--- src/rtl/arb_pkg.sv ---
// ============================================================================
// Module   : arb_pkg
// Purpose  : Shared types and constants for the data memory arbiter.
//            - owner_e            : current owner of the data RAM port
//            - DEF_ADDR_WIDTH/DEF_DATA_WIDTH : default port widths
//            - hold_cnt_width()   : width of the contention counter
// Revision : 1.0 - initial release
// ============================================================================
`default_nettype none

package arb_pkg;

  typedef enum logic [1:0] {
    OWN_NONE = 2'd0,
    OWN_CPU  = 2'd1,
    OWN_EXT  = 2'd2
  } owner_e;

  localparam int DEF_ADDR_WIDTH = 32;
  localparam int DEF_DATA_WIDTH = 32;

  // Bits needed to hold the values 0..max_hold inclusive.
  function automatic int hold_cnt_width(input int max_hold);
    return $clog2(max_hold + 1);
  endfunction

endpackage

`default_nettype wire

--- src/rtl/arb_hold_counter.sv ---
// ============================================================================
// Module   : arb_hold_counter
// Purpose  : Saturating contention counter. Counts consecutive grants to the
//            same owner while the other side waits.
// Ports    : clk, reset (sync, active-low)
//            clear   - next value 0
//            restart - next value 1 (ownership changed, loser still waiting)
//            inc     - next value +1, saturating at MAX_VAL
//            cnt     - current count
//            Priority: inc > restart > clear > hold.
// Revision : 1.0 - initial release
// ============================================================================
`default_nettype none

module arb_hold_counter #(
  parameter int WIDTH   = 3,
  parameter int MAX_VAL = 4
) (
  input  logic             clk,
  input  logic             reset,
  input  logic             clear,
  input  logic             restart,
  input  logic             inc,
  output logic [WIDTH-1:0] cnt
);

  localparam logic [WIDTH-1:0] C_MAX = WIDTH'(MAX_VAL);
  localparam logic [WIDTH-1:0] C_ONE = WIDTH'(1);

  logic [WIDTH-1:0] cnt_q;
  logic [WIDTH-1:0] cnt_d;

  always_comb begin
    cnt_d = cnt_q;
    if (inc) begin
      cnt_d = (cnt_q >= C_MAX) ? C_MAX : cnt_q + C_ONE;
    end else if (restart) begin
      cnt_d = C_ONE;
    end else if (clear) begin
      cnt_d = '0;
    end
  end

  always_ff @(posedge clk) begin
    if (!reset) begin
      cnt_q <= '0;
    end else begin
      cnt_q <= cnt_d;
    end
  end

  assign cnt = cnt_q;

endmodule

`default_nettype wire

--- src/rtl/data_memory_arbiter.sv ---
// ============================================================================
// Module   : data_memory_arbiter
// Purpose  : Shares the single data RAM between the core load/store path and
//            an external master. One access per cycle, fixed CPU priority
//            when idle, with a starvation limit of MAX_HOLD consecutive
//            grants while the other side waits.
// Ports    : clk, reset (sync, active-low)
//            cpu_req/we/addr/wdata -> cpu_gnt, cpu_stall, cpu_rdata (comb)
//            ext_req/we/addr/wdata -> ext_gnt, ext_rvalid/ext_rdata (reg)
//            mem_addr/wdata/write/read -> RAM, mem_rdata <- RAM (async)
// Options  : ARB_STATS_EN adds cpu_stall_cnt / ext_wait_cnt (saturating).
// Revision : 1.0 - initial release
// ============================================================================
`default_nettype none

module data_memory_arbiter
  import arb_pkg::*;
#(
  parameter int ADDR_WIDTH = DEF_ADDR_WIDTH,
  parameter int DATA_WIDTH = DEF_DATA_WIDTH,
  parameter int MAX_HOLD   = 4
) (
  input  logic                  clk,
  input  logic                  reset,
  input  logic                  cpu_req,
  input  logic                  cpu_we,
  input  logic [ADDR_WIDTH-1:0] cpu_addr,
  input  logic [DATA_WIDTH-1:0] cpu_wdata,
  output logic                  cpu_gnt,
  output logic                  cpu_stall,
  output logic [DATA_WIDTH-1:0] cpu_rdata,
  input  logic                  ext_req,
  input  logic                  ext_we,
  input  logic [ADDR_WIDTH-1:0] ext_addr,
  input  logic [DATA_WIDTH-1:0] ext_wdata,
  output logic                  ext_gnt,
  output logic                  ext_rvalid,
  output logic [DATA_WIDTH-1:0] ext_rdata,
  output logic [ADDR_WIDTH-1:0] mem_addr,
  output logic [DATA_WIDTH-1:0] mem_wdata,
  output logic                  mem_write,
  output logic                  mem_read,
  input  logic [DATA_WIDTH-1:0] mem_rdata
`ifdef ARB_STATS_EN
  ,
  output logic [31:0]           cpu_stall_cnt,
  output logic [31:0]           ext_wait_cnt
`endif
);

  localparam int               HOLD_W   = hold_cnt_width(MAX_HOLD);
  localparam logic [HOLD_W-1:0] C_HOLD_MAX = HOLD_W'(MAX_HOLD);

  owner_e                  owner_q, owner_d;
  logic                    resetting_q;
  logic                    ext_rvalid_q, ext_rvalid_d;
  logic [DATA_WIDTH-1:0]   ext_rdata_q, ext_rdata_d;
  logic [HOLD_W-1:0]       hold_cnt;
  logic                    hold_at_max;
  logic                    keep_owner;
  logic                    other_active;

  assign hold_at_max = (hold_cnt >= C_HOLD_MAX);

  // Grants are blocked for every cycle after a reset edge until reset is
  // sampled high again. The cycle in which reset is first asserted still
  // grants normally, so a write in flight reaches the RAM (it has no reset).
  always_comb begin
    cpu_gnt = 1'b0;
    ext_gnt = 1'b0;
    if (!resetting_q) begin
      if (cpu_req && !ext_req) begin
        cpu_gnt = 1'b1;
      end else if (ext_req && !cpu_req) begin
        ext_gnt = 1'b1;
      end else if (cpu_req && ext_req) begin
        case (owner_q)
          OWN_CPU: begin
            cpu_gnt = !hold_at_max;
            ext_gnt = hold_at_max;
          end
          OWN_EXT: begin
            ext_gnt = !hold_at_max;
            cpu_gnt = hold_at_max;
          end
          default: cpu_gnt = 1'b1;
        endcase
      end
    end
  end

  assign cpu_stall = cpu_req & ~cpu_gnt;
  assign cpu_rdata = cpu_gnt ? mem_rdata : '0;

  always_comb begin
    mem_addr  = '0;
    mem_wdata = '0;
    mem_write = 1'b0;
    mem_read  = 1'b0;
    if (cpu_gnt) begin
      mem_addr  = cpu_addr;
      mem_wdata = cpu_wdata;
      mem_write = cpu_we;
      mem_read  = ~cpu_we;
    end else if (ext_gnt) begin
      mem_addr  = ext_addr;
      mem_wdata = ext_wdata;
      mem_write = ext_we;
      mem_read  = ~ext_we;
    end
  end

  // Owner / contention bookkeeping. "other_active" is the non-granted side
  // still requesting; without it the counter clears.
  always_comb begin
    owner_d      = OWN_NONE;
    other_active = 1'b0;
    if (cpu_gnt) begin
      owner_d      = OWN_CPU;
      other_active = ext_req;
    end else if (ext_gnt) begin
      owner_d      = OWN_EXT;
      other_active = cpu_req;
    end
    keep_owner = (owner_d != OWN_NONE) && (owner_d == owner_q);
  end

  arb_hold_counter #(
    .WIDTH   (HOLD_W),
    .MAX_VAL (MAX_HOLD)
  ) u_hold_counter (
    .clk     (clk),
    .reset   (reset),
    .clear   (!other_active),
    .restart (!keep_owner && other_active),
    .inc     (keep_owner && other_active),
    .cnt     (hold_cnt)
  );

  always_comb begin
    ext_rvalid_d = ext_gnt & ~ext_we;
    ext_rdata_d  = ext_rvalid_d ? mem_rdata : ext_rdata_q;
  end

  always_ff @(posedge clk) begin
    resetting_q <= ~reset;
    if (!reset) begin
      owner_q      <= OWN_NONE;
      ext_rvalid_q <= 1'b0;
      ext_rdata_q  <= '0;
    end else begin
      owner_q      <= owner_d;
      ext_rvalid_q <= ext_rvalid_d;
      ext_rdata_q  <= ext_rdata_d;
    end
  end

  assign ext_rvalid = ext_rvalid_q;
  assign ext_rdata  = ext_rdata_q;

`ifdef ARB_STATS_EN
  logic [31:0] cpu_stall_cnt_q, cpu_stall_cnt_d;
  logic [31:0] ext_wait_cnt_q,  ext_wait_cnt_d;

  always_comb begin
    cpu_stall_cnt_d = cpu_stall_cnt_q;
    ext_wait_cnt_d  = ext_wait_cnt_q;
    if (cpu_stall && (cpu_stall_cnt_q != 32'hFFFF_FFFF)) begin
      cpu_stall_cnt_d = cpu_stall_cnt_q + 32'd1;
    end
    if (ext_req && !ext_gnt && (ext_wait_cnt_q != 32'hFFFF_FFFF)) begin
      ext_wait_cnt_d = ext_wait_cnt_q + 32'd1;
    end
  end

  always_ff @(posedge clk) begin
    if (!reset) begin
      cpu_stall_cnt_q <= '0;
      ext_wait_cnt_q  <= '0;
    end else begin
      cpu_stall_cnt_q <= cpu_stall_cnt_d;
      ext_wait_cnt_q  <= ext_wait_cnt_d;
    end
  end

  assign cpu_stall_cnt = cpu_stall_cnt_q;
  assign ext_wait_cnt  = ext_wait_cnt_q;
`endif

endmodule

`default_nettype wire

--- config.mk ---
export PLATFORM = ihp-sg13g2
export DESIGN_NAME = data_memory_arbiter
export DESIGN_NICKNAME = d
export VERILOG_FILES = /design/src/rtl/arb_pkg.sv /design/src/rtl/arb_hold_counter.sv /design/src/rtl/data_memory_arbiter.sv
export SDC_FILE = /design/constraint.sdc
export NUM_CORES = 1
export LEC_CHECK = 0
export BUFFER_PORTS_ARGS = -buffer_cell sg13g2_buf_2
export CORE_MARGIN = 20
export CORE_UTILIZATION = 45
export DETAILED_ROUTE_END_ITERATION = 12
export PLACE_DENSITY = 0.88
export SLEW_MARGIN = 20
export SYNTH_ARGS = -nofsm -noshare
export SYNTH_HDL_FRONTEND = slang
export SYNTH_SLANG_ARGS = --single-unit
--- constraint.sdc ---
create_clock -name clk -period 3.65 [get_ports clk]
set_clock_uncertainty 0.1 [all_clocks]
set_input_delay 0.5475 -clock clk [delete_from_list [all_inputs] [get_ports clk]]
set_output_delay 0.5475 -clock clk [all_outputs]
set_load 0.02 [all_outputs]
## After elaboration in Yosys (flattened, before gate mapping)

Index checks and enable logic that the tools add are counted.

| word-level totals | value |
|---|---|
| register bits | 39 |
| input port bits | 166 |
| output and inout bits | 134 |
| word-level logic and storage cells | 55 |

| cells by class | value |
|---|---|
| $add $sub $neg | 1 |
| order comparisons | 1 |
| equal/unequal tests | 4 |
| mux-type cells | 27 |
| bitwise logic cells | 6 |
| reduce and logical (&&, ||, !) cells | 11 |

Operators with widths:

| cell | count |
|---|---|
| $mux 32 | 5 |
| $mux 1 | 14 |
| $mux 3 | 4 |
| $logic_and 1x1->1 | 6 |
| $logic_not 1->1 | 4 |
| $mux 2 | 2 |
| $not 1->1 | 4 |
| $pmux 1 s2 | 2 |
| $add 3x1->3 const B | 1 |
| $ge 3x3->1 const B | 1 |
| $ne 3x1->1 const B | 1 |
| $and 1x1->1 | 2 |
| $eq 2x1->1 const B | 1 |
| $eq 2x2->1 | 1 |
| $eq 2x2->1 const B | 1 |
| $reduce_bool 2->1 | 1 |

## Longest topological paths before layout

Gate-level depths: netlist (run 1).

| depth | value |
|---|---|
| word-level depth | 15 |
| mapped depth | 8 |
| depth with buffers taken out | 4 |

## Hierarchy

Synthesis (run 1) repeated with hierarchy kept, for this count alone.

| second synthesis, totals | value |
|---|---|
| cell total of the unflattened synthesis | 370 |
| area total of the unflattened synthesis | 5459.5 sq um |

By module, submodules not included:

| module | times used | cells each | area an instance (sq um) | seq. area each (sq um) |
|---|---|---|---|---|
| data_memory_arbiter | 1 | 349 | 5158.3 | 1763.6 |
| arb_hold_counter | 1 | 21 | 301.2 | 147.0 |

## Least setup slack after synthesis (run 1)

No wires, ideal clock.

| timing path | value |
|---|---|
| path type | input to output |
| start | input cpu_req |
| end | output mem_read |
| arrival time | 1.273 ns |
| required time | 3.002 ns |
| slack | 1.730 ns |
| cell stages on the path | 7 |
| path buffers | 3 |
| cells stage by stage | nor2b_1 > a221oi_1 > buf_2 > nor2b_2 > buf_8 > buf_16 > a21o_1 |

| on the way | value |
|---|---|
| cells in the longest elaborated chain, start to end | 7 |
| elaborated cells on any way between the ends | 14 |
| those cells by class | mux: 10; reduce/logical: 4 |

Ends and longest elaborated chain:

| element | line | source |
|---|---|---|
| start, declared | data_memory_arbiter.sv:25 | `input logic cpu_req,` |
| $logic_and 1x1->1 or $logic_not 1->1 (tied branches) | data_memory_arbiter.sv:76, data_memory_arbiter.sv:74 |  |
| $mux 1 or $logic_and 1x1->1 (tied branches) | data_memory_arbiter.sv:76, data_memory_arbiter.sv:74 |  |
| $mux 1 | data_memory_arbiter.sv:74 | `end else if (ext_req && !cpu_req) begin` |
| $mux 1 | data_memory_arbiter.sv:72 | `if (cpu_req && !ext_req) begin` |
| $mux 1 | data_memory_arbiter.sv:71 | `if (!resetting_q) begin` |
| $mux 1 | data_memory_arbiter.sv:105 | `end else if (ext_gnt) begin` |
| $mux 1 * | data_memory_arbiter.sv:100 | `if (cpu_gnt) begin` |
| end, declared | data_memory_arbiter.sv:42 | `output logic mem_read,` |

Mark *: on every way between the ends. The rest lies on a longest branch, timed or not.

## Worst setup path in the final report (run 1)

| timing path | value |
|---|---|
| start | input cpu_req |
| end | output mem_wdata[7] |

| on the way | value |
|---|---|
| cells in the longest elaborated chain, start to end | 7 |
| elaborated cells on any way between the ends | 14 |
| those cells by class | mux: 10; reduce/logical: 4 |

Ends and longest elaborated chain:

| element | line | source |
|---|---|---|
| $logic_and 1x1->1 or $logic_not 1->1 (tied branches) | data_memory_arbiter.sv:76, data_memory_arbiter.sv:74 |  |
| $mux 1 or $logic_and 1x1->1 (tied branches) | data_memory_arbiter.sv:76, data_memory_arbiter.sv:74 |  |
| $mux 1 | data_memory_arbiter.sv:74 |  |
| $mux 1 | data_memory_arbiter.sv:72 |  |
| $mux 1 | data_memory_arbiter.sv:71 |  |
| $mux 32 | data_memory_arbiter.sv:105 |  |
| $mux 32 * | data_memory_arbiter.sv:100 |  |
| end, declared | data_memory_arbiter.sv:40 | `output logic [DATA_WIDTH-1:0] mem_wdata,` |

Marked as above.

==> results.yml, run 1 <==
clock_tree:
  clockBufferDepth: 2
  cts_max_level: 3
  cts_root_buffer: "buf_4"
  clk_pin_slew_ps: 40
  cts_inserted_buffers: 9
  cts_tree: "built"
  worstSkewPairLatency_ps: 220
  cts_resized: 0
  post-cts-setup-buffer-count: 0
  postCtsHoldBufs: 0
  cts_num_sinks: 39
logic_synthesis:
  synth.area.top_cells: "dfrbpq_1 (35%), and2_1 (27%), a21o_1 (15%)"
  yosysMostFrequentCell: "and2_1"
  synth_area_um2: 5536
  ys.flop_type: "dfrbpq_1"
  synth_top_cell_by_area: "dfrbpq_1"
  ys_ff_latch: 39
  yosys_warnings: 1
  synth_top_cell_area_share_pct: 34.51
  yosys-top-cells-count: "and2_1 (166), a21o_1 (66), dfrbpq_1 (39), mux2_1 (32), buf_1 (14)"
  yosysSeqAreaShare_pct: 34.51
  yosysUniqueCellTypes: 23
  synth_cells: 365
  syn_area_per_cell_um2: 15.17
drt:
  drt_wl_total_um: 20820
  drc: 0
  drtIter0Drc: 213
  drt-metal2-wl_um: 11460
  dr.pass1.iters: 4
  routedWlPerCell_um: 28.91
  dr_total_vias: 3612
  drtAntennaViolNets: 0
  wl_metal4_um: 381
  routed-wl-metal3_um: 8972
  via_per_inst: 5.017
finish:
  n_antenna_cell: 0
  area_growth_pct: 54.15
  fin_nets: 887
  final_area_um2: 8533
  drive_above_1_share_pct: 42.92
worst_setup_path:
  cp-end-kind: "output port"
  crit_type: "input port to output port"
  start_kind: "input port"
  cp.required_ps: 3000
  crit_start: "cpu_req"
  r2r_start: "u_hold_counter.cnt[2]$_SDFF_PN0_"
  crit_fanout: 8
  rr_worst_depth: 6
  cp.arrival_ps: 2020
floorplanning:
  rows: 28
  core_area_um2: 11680
  fp.dieH_um: 150.9
  initial_core_util_pct: 47.38
  nWellTaps: 0
  ioPinCount: 300
  die_x_um: 150.9
  dieArea_um2: 22770
sta:
  finalCritPeriodShare_pct: 73.17
  min_period_ps: 2671
  tns_ps: 0
  relSlewSlack_pct: 80.01
  rsz0062_at_grt: "false"
  worstMarginPinSlew_ps: 501.3
  final_max_slew_viol_count: 0
  drv_fanout: 0
  setup_ws_ps: 979.3
  setup_viol: 0
  clock.fmax_mhz: 374.4
  hold_viol: 0
status:
  outcome: "finished clean"
hold_path:
  hold_class: "register to register"
  hold_path_startpoint: "resetting_q$_DFF_P_"
  min_path_cells: 2
placed_design:
  dpl.hpwl_um: 18570
  place.gp.congestion: 0.7326
  port_buffers: 299
  placed_area_um2: 8397
  dp_slack_ps: 969.3
grt:
  grt_usage_pct: 11.76
  antenna_found_initial: 0
  globalRouteOverflowTotal: 0
  grt_pass1_wl_um: 28290
  grt_max_degree: 9
  grt_pass1_vias: 3656
power_and_ir_drop:
  p_total_w: 0.001034
  power_density_nw_per_um2: 121.2
  irDropWorstVdd_mv: 2.205
  p_leak_nw: 257.8
run:
  drv_cap: 0
-- report_power, final --
group          switching [W]  internal [W]  total [W]
combinational       0.000128      0.000127   0.000255
clock              0.0000955     0.0000912   0.000187
sequential        0.00000349      0.000589   0.000592
total               0.000227      0.000807    0.00103
-- routing by layer --
metal	vias to the layer above	share of wire (%)	track usage, %
Metal5	-	0	0
Metal4	0	1.8	0.4111
Metal3	77	43	18.87
Metal2	1648	55	28.94
Metal1	1887	-	-
-- layout by cell type (no fill, tap or decap), drive strengths merged --
cell type and count:
nor4 1, tiehi 39, inv 3, or2 1, mux2 32, xnor2 1, a21o 66, a221oi 1
nand3b 3, nor2b 4, buf 348, and2 166, o21ai 1, nand2 1, a21oi 4, or3 1
nand2b 4, dfrbpq 39, nor2 5
-- cells by family after synthesis --
family	after synthesis	synth area share (%)
flip-flops	39	34.51
other	1	0.1311
AO/OA/AOI/OAI	72	16.22
AND/OR/NAND/NOR	186	30.65
buffers and inverters	34	7.735
multiplexers	32	10.49
XOR/XNOR	1	0.2622
-- registers in the layout, summed over array words and instances, names as in the netlist --
signal	cells
resetting_q	1
ext_rvalid	1
owner_q	2
u_hold_counter.cnt	3
ext_rdata	32
-- worst max-delay path, stage by stage --
cell      delay [ps]
buf_2             80
nor2b_1           80
a221oi_1         440
buf_1            240
buf_1            160
buf_1            170
and2_1           120
a21o_1            70
buf_2            100
-- per-stage QoR --
| step | utilization (%) | cells | hold slack (ps) |
|---|---|---|---|
| after floorplan | - | 403 | 223.2 |
| after global placement | 71.86 | 710 | 247.5 |
| after detailed placement | 71.86 | 710 | 258.4 |
| after CTS | 73.03 | 720 | 269.0 |
| after global routing | 73.03 | 720 | 294.5 |
| final | 73.03 | 720 | 272.2 |
-- layout make-up --
cell class	count	area, um2
multi-input combinational	291	3190
fill	573	3152
timing repair buffer	339	3003
sequential	39	1911
tie	39	283.0
clock buffer	9	130.6
inverter	2	10.89
clock inverter	1	5.443
-- final timing paths --
check / endpoint / slack [ps]
worst min-delay path: u_hold_counter.cnt[0]$_SDFF_PN0_ / 270
worst min register to register: u_hold_counter.cnt[0]$_SDFF_PN0_ / 270
worst max register to register: ext_rdata[19]$_SDFFE_PN0P_ / 1590
worst max-delay path: mem_wdata[7] / 980
Power figures use the tool's default switching activity.
==> run 2: changes to the inputs <==
--- a/config.mk
+++ b/config.mk
@@ -7,9 +7,9 @@
 export LEC_CHECK = 0
 export BUFFER_PORTS_ARGS = -buffer_cell sg13g2_buf_2
 export CORE_MARGIN = 20
-export CORE_UTILIZATION = 45
+export CORE_UTILIZATION = 41
 export DETAILED_ROUTE_END_ITERATION = 12
-export PLACE_DENSITY = 0.88
+export PLACE_DENSITY = 0.81
 export SLEW_MARGIN = 20
 export SYNTH_ARGS = -nofsm -noshare
 export SYNTH_HDL_FRONTEND = slang
==> constraint.sdc (replaced) <==
create_clock -name clk -period 2.65 [get_ports clk]
set_clock_uncertainty 0.1 [all_clocks]
set_input_delay 0.3975 -clock clk [delete_from_list [all_inputs] [get_ports clk]]
set_output_delay 0.3975 -clock clk [all_outputs]
set_load 0.02 [all_outputs]
==> results.yml, run 2 (same netlist as run 1, synthesis figures left out) <==
status:
  outcome: "finished clean"
grt:
  grt_max_degree: 9
  grt_pass1_wl_um: 28840
  grt_pass1_vias: 3756
  antenna_found_initial: 0
  globalRouteOverflowTotal: 0
  grt_usage_pct: 10.92
finish:
  seqCellArea_um2: 1911
  final_util_pct: 65.26
  fin_nets: 890
  final_cell_mix: "buf_2 (302), and2_1 (166), a21o_1 (66)"
  final_common_cell: "buf_2"
  drive_above_1_share_pct: 43.15
  area_growth_pct: 54.64
  finalNonFillerCells: 723
  n_antenna_cell: 0
  final_area_um2: 8560
  largest_reg_flops: 32
  fillers: 732
  multi_input_comb_area_um2: 3190
clock_tree:
  worstSkewPairLatency_ps: 220
  cts_inserted_buffers: 9
  cts_resized: 0
  cts_max_level: 3
  postCtsHoldBufs: 0
  clk_pin_slew_ps: 40
  cts_root_buffer: "buf_4"
  cts_num_sinks: 39
  clockBufferDepth: 2
  cts_tree: "built"
  post-cts-setup-buffer-count: 0
worst_setup_path:
  crit_fanout: 8
  critPathTopFamily: "buffers and inverters"
  crit_type: "input port to output port"
  crit_top_cell: "buf_1"
  cp-end-kind: "output port"
  crit_slowest_cell: "a221oi_1"
  cpPeakStageDelay_ps: 260
  path_cells: "buf_2, nor2b_1, a221oi_1, buf_1, buf_1, buf_1, and2_1, a21o_1, buf_2"
  cp.arrival_ps: 1670
  start_kind: "input port"
  cp.required_ps: 2150
  cp_num_buf_inv: 5
floorplanning:
  core_area_um2: 13120
  fp.dieH_um: 156.2
  die_x_um: 156.2
  rows: 30
  dieArea_um2: 24400
  initial_core_util_pct: 42.20
  nWellTaps: 0
  ioPinCount: 300
sta:
  relSlewSlack_pct: 90.07
  tns_ps: 0
  setup_viol: 0
  finalCritPeriodShare_pct: 81.61
  drv_fanout: 0
  hold_viol: 0
  clock.fmax_mhz: 462.4
  rsz0062_at_grt: "false"
  holdWs_ps: 203.1
  final_max_slew_viol_count: 0
  min_period_ps: 2163
  worstMarginPinSlew_ps: 248.9
drt:
  routed-wl-metal3_um: 9959
  wl_metal4_um: 396
  routedWlPerCell_um: 28.01
  drtIter0Drc: 138
  drt_wl_total_um: 20250
  drtAntennaViolNets: 0
  dr_total_vias: 3558
  drc: 0
  drt-metal2-wl_um: 9893
  via_per_inst: 4.921
  dr.pass1.iters: 4
placed_design:
  place.gp.congestion: 0.7232
  placed_area_um2: 8424
  dpl.hpwl_um: 18150
  place_inst: 713
  port_buffers: 299
run:
  drv_cap: 0
power_and_ir_drop:
  p_leak_nw: 335.9
  power_density_nw_per_um2: 165.9
  irDropWorstVdd_mv: 2.377
hold_path:
  hold_class: "input port to register"
==> run 2: cell types whose count changed in the layout (fill, tap and decap cells not counted), sizes merged <==
cell / before / now
buf: 348 / 351
==> run 2: routing by layer <==
layer | up-vias | share of wire (%) | GRT usage [%]
Metal3 | 65 | 49 | 19.11
Metal1 | 1895 | - | -
Metal5 | - | 0 | 0
Metal4 | 0 | 2.0 | 0
Metal2 | 1598 | 49 | 25.22
==> run 2: through the flow <==
step	power, W	setup slack [ps]
floorplan	0.001000	1030
global placement	0.001166	541.5
detailed placement	0.001173	490.9
CTS	0.001430	480.1
global route	0.001479	351.8
finish	0.001420	487.3
==> run 2: area by class of cell <==
class	instances	share of cell area [%]
Multi-Input combinational cell	291	37.26
Clock inverter	1	0.06359
Timing Repair Buffer	342	35.40
Clock buffer	9	1.526
Sequential cell	39	22.32
Inverter	2	0.1272
Tie cell	39	3.306
==> run 2: where the power goes <==
| part | total, W | internal [W] | switching, W |
|---|---|---|---|
| Clock | 0.000255 | 0.000125 | 0.000129 |
| Combinational | 0.000349 | 0.000176 | 0.000173 |
| Sequential | 0.000816 | 0.000811 | 0.00000476 |
| Total | 0.00142 | 0.00111 | 0.000307 |
==> run 2: final timing paths <==
kind	from	slack, ps	cells after the start	end
hold / removal	ext_we	200	2	ext_rvalid$_SDFF_PN0_
hold reg to reg	resetting_q$_DFF_P_	270	2	u_hold_counter.cnt[0]$_SDFF_PN0_
setup reg to reg	u_hold_counter.cnt[2]$_SDFF_PN0_	860	6	ext_rdata[15]$_SDFFE_PN0P_
setup / recovery	cpu_req	490	9	mem_addr[16]
==> run 3: changes to the inputs <==
--- a/config.mk
+++ b/config.mk
@@ -7,9 +7,9 @@
 export LEC_CHECK = 0
 export BUFFER_PORTS_ARGS = -buffer_cell sg13g2_buf_2
 export CORE_MARGIN = 20
-export CORE_UTILIZATION = 41
+export CORE_UTILIZATION = 37
 export DETAILED_ROUTE_END_ITERATION = 12
-export PLACE_DENSITY = 0.81
+export PLACE_DENSITY = 0.77
 export SLEW_MARGIN = 20
 export SYNTH_ARGS = -nofsm -noshare
 export SYNTH_HDL_FRONTEND = slang
==> constraint.sdc (replaced) <==
create_clock -name clk -period 1.9 [get_ports clk]
set_clock_uncertainty 0.1 [all_clocks]
set_input_delay 0.285 -clock clk [delete_from_list [all_inputs] [get_ports clk]]
set_output_delay 0.285 -clock clk [all_outputs]
set_load 0.02 [all_outputs]
==> results.yml, run 3 (same netlist as run 1, synthesis figures left out) <==
run:
  drv_cap: 0
sta:
  min_period_ps: 1786
  relSlewSlack_pct: 90.69
  clock.fmax_mhz: 559.9
  worstMarginPinSlew_ps: 233.6
  setup_ws_ps: 114.1
  final_max_slew_viol_count: 0
  hold_viol: 0
  drv_fanout: 0
  finalCritPeriodShare_pct: 93.99
  setup_viol: 0
grt:
  grt_max_degree: 9
  grt_usage_pct: 10.17
  globalRouteOverflowTotal: 0
  grt_pass1_vias: 3712
  grt_pass1_wl_um: 28880
  antenna_found_initial: 0
drt:
  drtAntennaViolNets: 0
  routedWlPerCell_um: 28.27
  drtIter0Drc: 213
  via_per_inst: 4.846
  dr.pass1.iters: 4
  drc: 0
  dr_total_vias: 3533
  drt_wl_total_um: 20610
floorplanning:
  ioPinCount: 300
  rows: 31
  dieArea_um2: 26350
  die_x_um: 162.3
  core_area_um2: 14290
  nWellTaps: 0
  initial_core_util_pct: 38.75
  fp.dieH_um: 162.3
worst_setup_path:
  cp.arrival_ps: 1400
  cp.required_ps: 1510
  crit_slowest_cell: "a221oi_1"
  crit_type: "register to output port"
  cpPeakStageDelay_ps: 250
  crit_fanout: 8
  start_kind: "register"
  path_cells: "nand2b_1, a221oi_1, buf_8, buf_8, buf_2, and2_1, a21o_1, buf_2"
  cp-end-kind: "output port"
clock_tree:
  cts_inserted_buffers: 9
  postCtsHoldBufs: 0
  cts_max_level: 3
  cts_tree: "built"
  clockBufferDepth: 2
  cts_root_buffer: "buf_4"
  worstSkewPairLatency_ps: 220
  cts_num_sinks: 39
  clk_pin_slew_ps: 40
finish:
  fin_nets: 896
  finalNonFillerCells: 729
  final_area_um2: 8718
  n_antenna_cell: 0
  final_common_cell: "buf_2"
  area_growth_pct: 57.49
  final_cell_mix: "buf_2 (304), and2_1 (166), a21o_1 (66)"
  final_util_pct: 61.02
  largest_reg_flops: 32
  drive_above_1_share_pct: 44.17
power_and_ir_drop:
  swShare_pct: 21.49
  irDropWorstVdd_mv: 9.292
  p_sw_w: 0.0004279
  p_seq_share_pct: 57.2
  power_density_nw_per_um2: 228.4
  power.clock.fraction_pct: 17.6
  p_leak_nw: 406.7
  comb_power_share_pct: 25.2
  intPower_w: 0.001563
placed_design:
  place.gp.congestion: 0.7018
  placed_area_um2: 8571
  dpl.hpwl_um: 18670
  port_buffers: 299
  place_inst: 719
  dp_slack_ps: 157.5
status:
  outcome: "finished clean"
hold_path:
  hold_class: "input port to register"
-- run 3: cell count changes in the layout (fill, tap and decap cells not counted), sizes merged --
cell  before  now
buf      351  357
-- run 3: stage by stage --
| step | hold slack (ps) | power [W] | setup TNS [ps] |
|---|---|---|---|
| floorplan | 223.2 | 0.001395 | 0 |
| global placement | 245.9 | 0.001641 | 0 |
| detailed placement | 253.0 | 0.001651 | 0 |
| CTS | 106.5 | 0.002004 | 0 |
| global route | 97.06 | 0.002066 | -113.8 |
| finish | 110.4 | 0.001991 | 0 |
-- run 3: repair_timing --
item / CTS / global route
setup buffers: 0 / 0
endpoints found under the setup margin: 0 / 37
resized for setup: 0 / 4
-- run 3: final cells by class --
class	count	area, um2
inverters	2	10.89
multi-input cells	291	3195
clock inverters	1	5.443
clock buffers	9	130.6
flip-flops and latches	39	1911
fillers	825	5568
repair buffers	348	3182
tie cells	39	283.0
-- run 3: final timing paths --
| path | to | cells after the start | slack, ps | startpoint |
|---|---|---|---|---|
| setup / recovery | mem_addr[21] | 8 | 110 | owner_q[0]$_SDFF_PN0_ |
| hold / removal | ext_rvalid$_SDFF_PN0_ | 2 | 110 | ext_we |
| setup reg to reg | ext_rdata[5]$_SDFFE_PN0P_ | 6 | 330 | owner_q[0]$_SDFF_PN0_ |
| hold reg to reg | u_hold_counter.cnt[0]$_SDFF_PN0_ | 2 | 270 | resetting_q$_DFF_P_ |
-- run 3: routing by layer --
metal | vias to the layer above | wire length [um] | track usage (%)
Metal5 | - | 0 | 0
Metal4 | 0 | 427 | 0.2618
Metal3 | 68 | 9943 | 17.43
Metal2 | 1555 | 10240 | 23.73
Metal1 | 1910 | - | -
-- run 3: worst max-delay path, delay by kind of cell (launching register included) --
| family | cells | cell delay (ps) |
|---|---|---|
| AO/OA/AOI/OAI | 2 | 330 |
| flip-flops | 1 | 210 |
| AND/OR/NAND/NOR | 2 | 220 |
| buffers and inverters | 4 | 440 |
-- run 3: power by group through the flow --
| stage | registers [W] | clock network (W) | logic, W |
|---|---|---|---|
| after global placement | 0.00115 | 0 | 0.000490 |
| after floorplan | 0.00116 | 0 | 0.000236 |
| final | 0.00114 | 0.000351 | 0.000502 |
| after global routing | 0.00114 | 0.000390 | 0.000538 |
| after CTS | 0.00114 | 0.000365 | 0.000501 |
| after detailed placement | 0.00115 | 0 | 0.000500 |
